## src/rtl/mem_access_stage.sv

```systemverilog
// mem_access_stage
// ----------------
// Memory stage of the pipeline. It turns the ALU result into an SRAM word
// address, runs a request/acknowledge access to an external data SRAM for
// loads and stores, stalls the earlier stages via freeze while the access is
// outstanding, and registers the MEM/WB values for the write-back stage.
//
// Ports
//   clk, rst        clock (rising edge), synchronous active-high reset
//   wb_en_in        write-back enable from EX/MEM
//   mem_read        load request
//   mem_write       store request (wins when both requests are high)
//   alu_out         ALU result, also the byte address of the access
//   val_rm          store data
//   dest_in         destination register
//   sram_addr       word address to SRAM, (alu_out - BASE_ADDR) >> 2
//   sram_wdata      store data to SRAM
//   sram_we/re      write / read strobes, held until ack or timeout
//   sram_ack        one-cycle completion pulse from SRAM
//   sram_rdata      load data, valid in the sram_ack cycle
//   freeze          stall request to all earlier pipeline registers
//   mem_err         sticky flag, set when an access times out
//   wb_en_out, mem_r_en_out, alu_result_out, mem_data_out, dest_out
//                   registered MEM/WB values
module mem_access_stage #(
    parameter int BASE_ADDR = 1024,
    parameter int ADDR_W    = 16,
    parameter int TIMEOUT   = 15
) (
    input  logic              clk,
    input  logic              rst,
    input  logic              wb_en_in,
    input  logic              mem_read,
    input  logic              mem_write,
    input  logic [31:0]       alu_out,
    input  logic [31:0]       val_rm,
    input  logic [3:0]        dest_in,
    output logic [ADDR_W-1:0] sram_addr,
    output logic [31:0]       sram_wdata,
    output logic              sram_we,
    output logic              sram_re,
    input  logic              sram_ack,
    input  logic [31:0]       sram_rdata,
    output logic              freeze,
    output logic              mem_err,
    output logic              wb_en_out,
    output logic              mem_r_en_out,
    output logic [31:0]       alu_result_out,
    output logic [31:0]       mem_data_out,
    output logic [3:0]        dest_out
);

    localparam int CNT_W = (TIMEOUT > 0) ? $clog2(TIMEOUT + 1) : 1;

    typedef enum logic {
        IDLE = 1'b0,
        WAIT = 1'b1
    } state_t;

    state_t             state_reg, state_next;
    logic [CNT_W-1:0]   cnt_reg, cnt_next;
    logic               is_write_reg, is_write_next;
    logic               mem_err_reg;
    logic               set_err;

    logic               wb_en_reg, wb_en_next;
    logic               mem_r_en_reg, mem_r_en_next;
    logic [31:0]        alu_result_reg, alu_result_next;
    logic [31:0]        mem_data_reg, mem_data_next;
    logic [3:0]         dest_reg, dest_next;

    logic               req;
    logic               timed_out;

    // Address and data are purely combinational; upstream registers are
    // frozen during WAIT, so they stay stable for the whole access.
    assign sram_addr  = ADDR_W'((alu_out - 32'(BASE_ADDR)) >> 2);
    assign sram_wdata = val_rm;

    assign req       = mem_read | mem_write;
    assign timed_out = (cnt_reg == CNT_W'(TIMEOUT));

    always_comb begin
        state_next      = state_reg;
        cnt_next        = cnt_reg;
        is_write_next   = is_write_reg;
        set_err         = 1'b0;
        sram_we         = 1'b0;
        sram_re         = 1'b0;
        freeze          = 1'b0;
        wb_en_next      = wb_en_reg;
        mem_r_en_next   = mem_r_en_reg;
        alu_result_next = alu_result_reg;
        mem_data_next   = mem_data_reg;
        dest_next       = dest_reg;

        case (state_reg)
            IDLE: begin
                alu_result_next = alu_out;
                dest_next       = dest_in;
                mem_data_next   = 32'd0;
                if (req) begin
                    // Issue: strobe now, stall, and send a bubble to WB
                    // until the access resolves.
                    sram_we       = mem_write;
                    sram_re       = mem_read & ~mem_write;
                    freeze        = 1'b1;
                    cnt_next      = '0;
                    is_write_next = mem_write;
                    state_next    = WAIT;
                    wb_en_next    = 1'b0;
                    mem_r_en_next = 1'b0;
                end else begin
                    wb_en_next    = wb_en_in;
                    mem_r_en_next = 1'b0;
                end
            end
            WAIT: begin
                sram_we  = is_write_reg;
                sram_re  = ~is_write_reg;
                cnt_next = cnt_reg + CNT_W'(1);
                if (sram_ack) begin
                    // Release the stall in the ack cycle itself so the next
                    // instruction can issue right after.
                    state_next      = IDLE;
                    wb_en_next      = wb_en_in;
                    mem_r_en_next   = ~is_write_reg;
                    alu_result_next = alu_out;
                    dest_next       = dest_in;
                    mem_data_next   = is_write_reg ? 32'd0 : sram_rdata;
                end else if (timed_out) begin
                    // Abort: a failed load must never reach the register file.
                    state_next      = IDLE;
                    set_err         = 1'b1;
                    wb_en_next      = 1'b0;
                    mem_r_en_next   = ~is_write_reg;
                    alu_result_next = alu_out;
                    dest_next       = dest_in;
                    mem_data_next   = 32'd0;
                end else begin
                    freeze = 1'b1;
                end
            end
            default: state_next = IDLE;
        endcase

        // Reset kills the access immediately, not one cycle later.
        if (rst) begin
            sram_we = 1'b0;
            sram_re = 1'b0;
            freeze  = 1'b0;
        end
    end

    always_ff @(posedge clk) begin
        if (rst) begin
            state_reg      <= IDLE;
            cnt_reg        <= '0;
            is_write_reg   <= 1'b0;
            mem_err_reg    <= 1'b0;
            wb_en_reg      <= 1'b0;
            mem_r_en_reg   <= 1'b0;
            alu_result_reg <= 32'd0;
            mem_data_reg   <= 32'd0;
            dest_reg       <= 4'd0;
        end else begin
            state_reg      <= state_next;
            cnt_reg        <= cnt_next;
            is_write_reg   <= is_write_next;
            mem_err_reg    <= mem_err_reg | set_err;
            wb_en_reg      <= wb_en_next;
            mem_r_en_reg   <= mem_r_en_next;
            alu_result_reg <= alu_result_next;
            mem_data_reg   <= mem_data_next;
            dest_reg       <= dest_next;
        end
    end

    assign mem_err        = mem_err_reg;
    assign wb_en_out      = wb_en_reg;
    assign mem_r_en_out   = mem_r_en_reg;
    assign alu_result_out = alu_result_reg;
    assign mem_data_out   = mem_data_reg;
    assign dest_out       = dest_reg;

endmodule

```

## config.mk

```make
export PLATFORM = asap7
export DESIGN_NAME = mem_access_stage
export DESIGN_NICKNAME = d
export VERILOG_FILES = /design/src/rtl/mem_access_stage.sv
export SDC_FILE = /design/constraint.sdc
export NUM_CORES = 1
export LEC_CHECK = 0
export ABC_AREA = 1
export BUFFER_PORTS_ARGS = -buffer_cell BUFx2_ASAP7_75t_R
export CAP_MARGIN = 5
export CORE_AREA = 1 1 12.9 13.1
export CORNER = BC
export DETAILED_ROUTE_END_ITERATION = 10
export DIE_AREA = 0 0 13.9 14.1
export PLACE_DENSITY = 0.87
export SYNTH_ARGS = -nofsm -noshare
export SYNTH_HDL_FRONTEND = slang
export SYNTH_SLANG_ARGS = --single-unit
```

## constraint.sdc

```tcl
# times in ps, capacitances in fF
create_clock -name clk -period 410 [get_ports clk]
set_clock_uncertainty 20 [all_clocks]
set_input_delay 102.5 -clock clk [delete_from_list [all_inputs] [get_ports clk]]
set_output_delay 102.5 -clock clk [all_outputs]
set_load 5 [all_outputs]
```

==> run metrics, run 1 <==
# IOs 228; Worst Hold Launch alu_result_out[4]$_SDFFE_PP0P_; DRT iter0 DRCs 68; Initial Util 44.4%; setup TNS 0 ps; final WL 1.24 mm; number of max-cap violations 0; Vias per Instance 6.17; CTS tree built; r2r startpoint cnt_reg[0]$_SDFFE_PP0P_; Synth Register Bits 77; Vias 4261; outcome completed; Setup Fix Bufs, Post-CTS 0; area of the mapped netlist 62.4 sq um; P_leak 0.0405 uW; Routability Congestion 0.561; min-delay worst type reg2reg; Clock Latency Late Sink 46 ps; slowest CP cell NAND2x1; CTS Hold Buffers Added 0; Final Non-Filler Cells 691; clock tree buffer depth 2; synthesized net count 597; number of core rows 44; fmax 2940 MHz; crit-path cells BUFx2 > NOR2x1 > NAND2x1 > NOR2x1 > NAND3x1 > NAND2x1 > BUFx2; H-tree Lvls 3; Die Y 14.1 um; Sink Count 77; CP arrival 218 ps; Clock Tree Root BUFx4; cells after synthesis 491; Tmin final 340 ps; detailed placer's ending HPWL 927 um; Design Power 651 uW; Crit. End Element output pin; final max-slew violation count 0; critical path launch point type input pin; Synth cell types 26; wl on M2 428 um; unrepaired setup endpoints after global routing no; Syn Area/Cell 0.127 sq um; fraction of layout cells with a size suffix above 1 34.7%; register area share after synthesis 36.0%; M3 routed WL 561 um; CP required 288 ps; synthesis warning total 1; DIE WIDTH 13.9 um; Final Cycle Share 83.0%; DP Area 70.6 sq um; Final nets 705; largest net degree at the start of global routing 66; Max-slew headroom 42.4%; Synth Flop Type DFFHQNx1; total congestion overflow 0; DRT Pass-1 Iters 3; core area 140 sq um; Post-DRT Antenna Nets 0; Worst setup startpoint alu_out[10]; DR WL M4 115 um; clk slew on worst S/H paths 17 ps; Die ar. 196 sq um; Finished Core Util 51.5%; critical path class in2out; cell area power density 9000 mW/mm^2; Tot GR Track Use 7.87%; Fin. Hold Viols 0; cts repair resizes 0; post-DR wirelength/cell 1.79 um; Inst Count DP 676; # DRC 0; Critical Path Fanout Max 4; Ant. Diodes 0; worst-margin pin slew 184 ps; CP max stage delay 27 ps; Num CTS Buffers 9; synthesis-to-layout area growth 15.9%; asr flop ratio synth 0%; finished layout cell area 72.3 sq um; I/O Buffers 163; global-route wire length before repair 1.98 mm; VDD IR-drop max 2090 uV; Final setup viols 0; vias in the first global route 4315
==> report_power, final <==
group          internal, uW  switching [uW]
sequential              299            6.21
combinational          59.0             100
clock                  92.4            94.0
total                   450             201
==> path summary, 6_finish.rpt <==
| check | slack (ps) | cells after the start | to |
|---|---|---|---|
| worst max-delay path | 70 | 7 | sram_addr[15] |
| worst min-delay path | 27 | 3 | alu_result_out[4]$_SDFFE_PP0P_ |
| worst max register to register | 163 | 6 | alu_result_out[13]$_SDFFE_PP0P_ |
| worst min register to register | 27 | 3 | alu_result_out[4]$_SDFFE_PP0P_ |
==> critical path, delay by kind of cell <==
| family | cells | cell delay, ps |
|---|---|---|
| simple gates | 5 | 80 |
| buf+inv | 2 | 34 |
==> cell type report <==
type	instances	area, sq um
multi-input combinational	259	29.3
tap	88	2.57
timing repair buffer	169	12.6
clock buffer	15	1.65
fill	699	68.2
sequential	77	22.5
inverter	83	3.69
==> routing by layer <==
metal  global-route usage [%]  vias to the layer above  share of wire, %
M7                          0                        -                 0
M1                          -                     1697                 -
M4                       3.08                      162               9.3
M3                       14.8                      250                45
M5                       5.72                       10                11
M6                      0.164                        0             0.081
M2                       15.2                     2142                35
==> layout by cell type (no fill, tap or decap), types with 2 or more instances in the layout <==
cell and instances:
AND3x1 3, AO21x1 3, BUFx2 165, AND2x4 2, NOR2x1 42, OA21x2 5, OAI21x1 40, BUFx4 9
BUFx6f 3, NOR2x2 4, AND2x2 6, INVx1 81, NAND3x1 35, AOI21x1 68, XNOR2x2 2, BUFx4f 3
XOR2x2 2, NAND2x1 41, NAND2x2 2, DFFHQNx1 77, BUFx3 3
==> cell families after synthesis <==
logic type / synth area share (%)
buffers and inverters: 17.0
AND/OR/NAND/NOR: 24.1
AO/OA/AOI/OAI: 21.9
flip-flops: 36.0
XOR/XNOR: 1.03
==> synthesized netlist by cell type (2+ instances only) <==
master    instances  share of area [%]
INVx1            82                5.7
DFFHQNx1         77                 36
AND2x2            6               0.84
AND2x4            2               0.47
AOI21x1          68                 13
BUFx3             2               0.28
OAI21x1          40                7.5
BUFx4f            2               0.37
BUFx6f           16                3.7
NAND3x1          35                9.0
AND3x1            3               0.42
NOR2x2            4               0.93
AO21x1            3               0.42
OA21x2            5               0.82
NAND2x1          41                5.7
NOR2x1           42                5.9
BUFx12f           2               0.84
BUFx2            50                5.8
XOR2x2            2               0.51
NAND2x2           2               0.47
XNOR2x2           2               0.51
==> through the flow <==
stage                     hold slack (ps)  setup slack [ps]
after floorplan                      28.1              83.4
after global placement               26.3              72.2
after detailed placement             26.8              70.5
after CTS                            27.3              70.1
after global routing                 29.0              61.6
final                                27.1              69.5
Power figures use the tool's default switching activity.
==> inputs of run 2 (changes only) <==
CORE_AREA = 1 1 13.1 13.3   (was 1 1 12.9 13.1)
DIE_AREA = 0 0 14.1 14.3   (was 0 0 13.9 14.1)
PLACE_DENSITY = 0.88   (was 0.87)
clock period = 279 ps   (was 410 ps; I/O delays follow)
==> run 2 against run 1 <==
Against the previous run: combinational power up 49%; die area up 2.9%; sequential share of layout area down 0.30 points; critical endpoint is now freeze; highest routed layer unchanged; flip-flop and latch count unchanged.
==> run metrics, run 2 (synthesis gave the netlist of run 1 again) <==
largest net degree at the start of global routing 44 (-33%); r2r endpoint mem_data_out[10]$_SDFFE_PP0P_; Fin. Hold Viols 0 (unchanged); VDD IR-drop max 2850 uV (+36%); H-tree Lvls 3 (unchanged); Critical Path Fanout Max 5 (+1); Clock Latency Late Sink 47 ps (about the same); Gate power share 24.4% (about the same); Initial Util 42.6% (-1.8 points); commonest non-fill, non-tap cell in the layout BUFx2; DIE WIDTH 14.1 um (+1.4%); final max-slew violation count 0 (unchanged); Final Cycle Share 97.3%; Design Power 972 uW (+49%); # IOs 228 (unchanged); global-route wire length before repair 1.98 mm (-0.10%); Max-slew headroom 43.8% (+1.4 points); # DRC 0 (unchanged); Crit. End Element output pin; worst reg2reg path depth 5 (-1); r2r startpoint state_reg$_DFF_P_; Sw Share 30.6% (-0.18 points); core area 146 sq um (+4.1%); critical path launch point type flip-flop; Vias 4367 (+2.5%); post-DR wirelength/cell 1.77 um (-1.3%); I/O Buffers 163 (unchanged); Final nets 710 (+0.71%); clock tree buffer depth 2 (unchanged); Routability Congestion 0.592 (+5.6%); most frequent cells in the layout BUFx2, INVx1, DFFHQNx1; critical path class reg2out; DR WL M4 123 um (+7.0%); Tmin final 272 ps; finished layout cell area 73.0 sq um (+1.0%); WHS 14.3 ps (-12.8 ps); Worst setup startpoint cnt_reg[1]$_SDFFE_PP0P_; outcome completed; total congestion overflow 0 (unchanged); P_leak 0.0414 uW (+2.2%); DRT iter0 DRCs 47 (-31%); number of max-cap violations 0 (unchanged); Tot GR Track Use 7.55% (-0.32 points); synthesis-to-layout area growth 17.1%; min-delay worst type in2reg; Die Y 14.3 um (+1.4%); fmax 3680 MHz; Final setup viols 0 (unchanged); fraction of layout cells with a size suffix above 1 35.5% (+0.87 points); Post-DRT Antenna Nets 0 (unchanged); Setup crit end freeze; M3 routed WL 591 um (+5.3%); DRT Pass-1 Iters 4 (+1); worst-margin pin slew 180 ps (-4.44 ps); Clock Tree Root BUFx4; CP required 189 ps (-98 ps); sequential share of power 46.0% (-0.9 points); final WL 1.23 mm (-0.32%); wl on M2 418 um (-2.3%); cell area power density 13300 mW/mm^2 (+48%); Ant. Diodes 0 (unchanged); Sink Count 77 (unchanged); clk slew on worst S/H paths 17 ps (about the same); Vias per Instance 6.26 (+1.5%); number of core rows 45 (+2.3%); Die ar. 202 sq um (+2.9%); Finished Core Util 49.9% (-1.5 points); detailed placer's ending HPWL 946 um (+2.1%); P_int 674 uW (+50%); DP Area 71.2 sq um (+0.74%); r2r setup slk 41 ps (-122 ps); CTS tree built; Switch Pwr 298 uW (+48%); CP arrival 182 ps (-36 ps); Clock power frac 29.5% (+0.9 points); Num CTS Buffers 9 (unchanged); vias in the first global route 4348 (+0.76%)
run 2: repair_timing:
item,in CTS,in global routing
hold buffers,0,0
gates resized for setup,0,2
setup endpoints to repair,0,2
setup buffers,0,1
run 2: routing by layer:
layer | GRT usage, % | share of wire (%)
M7 | 0 | 0
M6 | 0.358 | 0.24
M5 | 4.04 | 7.8
M4 | 3.25 | 10
M3 | 14.8 | 48
M2 | 14.7 | 34
run 2: cell type report:
| type | count | area, sq um |
|---|---|---|
| fill | 700 | 73.3 |
| tap | 90 | 2.62 |
| timing repair buffer | 174 | 13.1 |
| sequential | 77 | 22.5 |
| clock buffer | 15 | 1.72 |
| multi-input combinational | 259 | 29.4 |
| inverter | 83 | 3.69 |
run 2: power groups by stage:
| stage | Combinational [uW] | Sequential [uW] | Clock (uW) |
|---|---|---|---|
| after CTS | 235 | 447 | 294 |
| final | 237 | 447 | 287 |
| after floorplan | 200 | 461 | 0 |
| after global routing | 246 | 448 | 306 |
| after global placement | 232 | 461 | 0 |
| after detailed placement | 235 | 462 | 0 |
run 2: worst min-delay path by stage:
| stage | from | endpoint | slack [ps] | depth (start not counted) |
|---|---|---|---|---|
| 3_5_place_dp | alu_result_out[5]$_SDFFE_PP0P_ | alu_result_out[5]$_SDFFE_PP0P_ | 27 | 3 |
| 4_1_cts | alu_out[21] | alu_result_out[21]$_SDFFE_PP0P_ | 12 | 3 |
| 5_1_grt | dest_in[2] | dest_out[2]$_SDFFE_PP0P_ | 11 | 3 |
| 6_report | alu_out[19] | alu_result_out[19]$_SDFFE_PP0P_ | 14 | 3 |
| 2_1_floorplan | cnt_reg[3]$_SDFFE_PP0P_ | cnt_reg[3]$_SDFFE_PP0P_ | 28 | 3 |
| 3_3_place_gp | mem_err$_SDFF_PP0_ | mem_err$_SDFF_PP0_ | 26 | 2 |
run 2: per-stage QoR:
stage               std cells  TNS [ps]  setup WS [ps]
floorplan                 491         0           17.9
finish                    698         0           7.50
detailed placement        682         0           5.42
CTS                       697         0          0.878
global placement          682         0           9.20
global route              698     -1.00          -1.00
run 2: worst max-delay path: stages, from the launching register on:
cell and delay (ps):
DFFHQNx1 49, NOR2x2 19, NAND2x2 21, NAND2x2 10, AOI21x1 11, BUFx2 22
==> inputs of run 3 (changes only) <==
CORE_AREA = 1 1 12.9 13.1   (was 1 1 13.1 13.3)
CTS_BUF_LIST = BUFx2_ASAP7_75t_R   (was unset)
DIE_AREA = 0 0 13.9 14.1   (was 0 0 14.1 14.3)
PLACE_DENSITY = 0.9   (was 0.88)
==> run 3 against run 2 <==
Against the previous run: worst setup slack better by 2.8 ps; critical path depth unchanged; non-clock buffer count up 1; hold slack worse by 3.2 ps; combinational power about the same; total power down 8.7%; register-to-register slack better by 2 ps; die area down 2.8%; clock power down 29%; utilization up 1.7 points; final cell count unchanged; maximum frequency up 1.0%.
==> run metrics, run 3 (synthesis gave the netlist of run 1 again) <==
outcome completed; critical path launch point type flip-flop; crit-path cells NOR2x2 > NAND2x2 > NAND2x2 > AOI21x1 > BUFx2; Vias 4365 (-0.046%); Max-slew headroom 44.3% (+0.51 points); Routability Congestion 0.568 (-4.1%); critical path class reg2out; family with the most delay on the worst path flip-flops; DIE WIDTH 13.9 um (-1.4%); largest net degree at the start of global routing 66 (+50%); DR WL M4 128 um (+4.1%); WHS 11.0 ps (-3.22 ps); number of max-cap violations 0 (unchanged); setup slack at placement 6.02 ps (+0.606 ps); synthesis-to-layout area growth 16.2%; total congestion overflow 0 (unchanged); clk slew on worst S/H paths 27 ps (+10 ps); fraction of layout cells with a size suffix above 1 35.7% (+0.21 points); wl on M2 419 um (+0.24%); Crit. End Element output pin; Critical Path Fanout Max 5 (unchanged); unrepaired setup endpoints after global routing no; setup TNS 0 ps (unchanged); detailed placer's ending HPWL 953 um (+0.71%); Clock Latency Late Sink 48 ps (about the same); Gate power share 26.7% (+2.3 points); # IOs 228 (unchanged); Ant. Diodes 0 (unchanged); slowest CP cell DFFHQNx2; post-DR wirelength/cell 1.77 um (+0.24%); Final setup viols 0 (unchanged); P_leak 0.0407 uW (-1.5%); Worst setup startpoint cnt_reg[0]$_SDFFE_PP0P_; CTS Hold Buffers Added 0 (unchanged); Die Y 14.1 um (-1.4%); Final nets 711 (+0.14%); post-route setup slack 10.3 ps (+2.78 ps); min-delay worst type in2reg; fmax 3720 MHz (+1.0%); I/O Buffers 163 (unchanged); cell area power density 12200 mW/mm^2 (-8.0%); final WL 1.24 mm (+0.24%); r2r endpoint mem_data_out[5]$_SDFFE_PP0P_; Tot GR Track Use 7.77% (+0.22 points); M3 routed WL 574 um (-2.9%); Clock power frac 23.0% (-6.5 points); WP buf/inv 1 (unchanged); P_int 582 uW (-14%); core area 140 sq um (-4.0%); global-route wire length before repair 1.96 mm (-1.2%); cell mode on critical path NAND2x2; VDD IR-drop max 2360 uV (-17%); Fin. Hold Viols 0 (unchanged); Die ar. 196 sq um (-2.8%); Clock Tree Root BUFx2; worst reg2reg path depth 5 (unchanged); # DRC 0 (unchanged); Vias per Instance 6.25 (about the same); r2r startpoint cnt_reg[0]$_SDFFE_PP0P_; CP arrival 179 ps (-3 ps); Switch Pwr 306 uW (+2.8%); Num CTS Buffers 9 (unchanged); Initial Util 44.4% (+1.8 points); Sw Share 34.5% (+3.9 points); worst-margin pin slew 178 ps (-1.63 ps); sequential share of power 50.3% (+4.3 points); vias in the first global route 4297 (-1.2%); DRT Pass-1 Iters 2 (-2); Sink Count 77 (unchanged); Tmin final 269 ps (-2.78 ps); Post-DRT Antenna Nets 0 (unchanged); most frequent cells in the layout BUFx2, INVx1, DFFHQNx1; commonest non-fill, non-tap cell in the layout BUFx2; CP max stage delay 53 ps (+4 ps); sink of the worst hold path state_reg$_DFF_P_; CTS tree built; worst hold stages 2 (-1); final max-slew violation count 0 (unchanged); Final Cycle Share 96.3% (-1.0 points); Worst Hold Launch rst; number of core rows 44 (-2.2%); clock tree buffer depth 2 (unchanged); r2r setup slk 43 ps (+2 ps); H-tree Lvls 3 (unchanged); CP required 189 ps (about the same); DRT iter0 DRCs 65 (+38%)
run 3: how the worst max path moves through the flow:
stage | cells after the start | slack (ps) | to
final | 5 | 10 | freeze
after global routing | 5 | 0.1 | freeze
after CTS | 5 | 0.7 | freeze
after detailed placement | 7 | 6 | sram_addr[15]
after global placement | 7 | 7 | sram_addr[15]
after floorplan | 4 | 18 | freeze
run 3: worst reg2reg max path, stage delays in order (launching register included):
cell and delay (ps):
DFFHQNx2 54, NOR2x2 18, NAND2x2 12, BUFx6f 35, NAND3x1 82, AOI21x1 11
run 3: cell type report:
| class | instances | area (sq um) |
|---|---|---|
| clock inverters | 6 | 0.379 |
| fillers | 693 | 68.0 |
| repair buffers | 175 | 13.3 |
| flip-flops and latches | 77 | 22.5 |
| multi-input cells | 259 | 29.4 |
| clock buffers | 10 | 0.729 |
| inverters | 83 | 3.69 |
| well taps | 88 | 2.57 |
run 3: routing by layer:
layer	vias up	track usage, %
M1	1710	-
M2	2222	15.2
M3	262	14.8
M4	165	3.14
M5	6	5.06
M6	0	0.0984
M7	-	0
run 3: timing repair:
action                                  in CTS  in global routing
setup buffers                                0                  2
gates resized for setup                      0                  2
endpoints found under the setup margin       0                  2
run 3: power by group through the flow:
stage                     Combinational [uW]  Clock (uW)  Sequential (uW)
after floorplan                          200           0              461
after global placement                   232           0              461
after detailed placement                 235           0              462
after CTS                                236         209              446
after global routing                     246         221              447
final                                    237         204              446
run 3: through the flow:
stage	cell area, sq um	instances	util (%)	total power (uW)
final	72.5	698	51.6	887
after global routing	72.5	698	51.6	915
after CTS	72.3	696	51.4	891
after detailed placement	71.2	680	50.7	697
after global placement	71.2	680	50.7	694
after floorplan	62.4	491	-	661
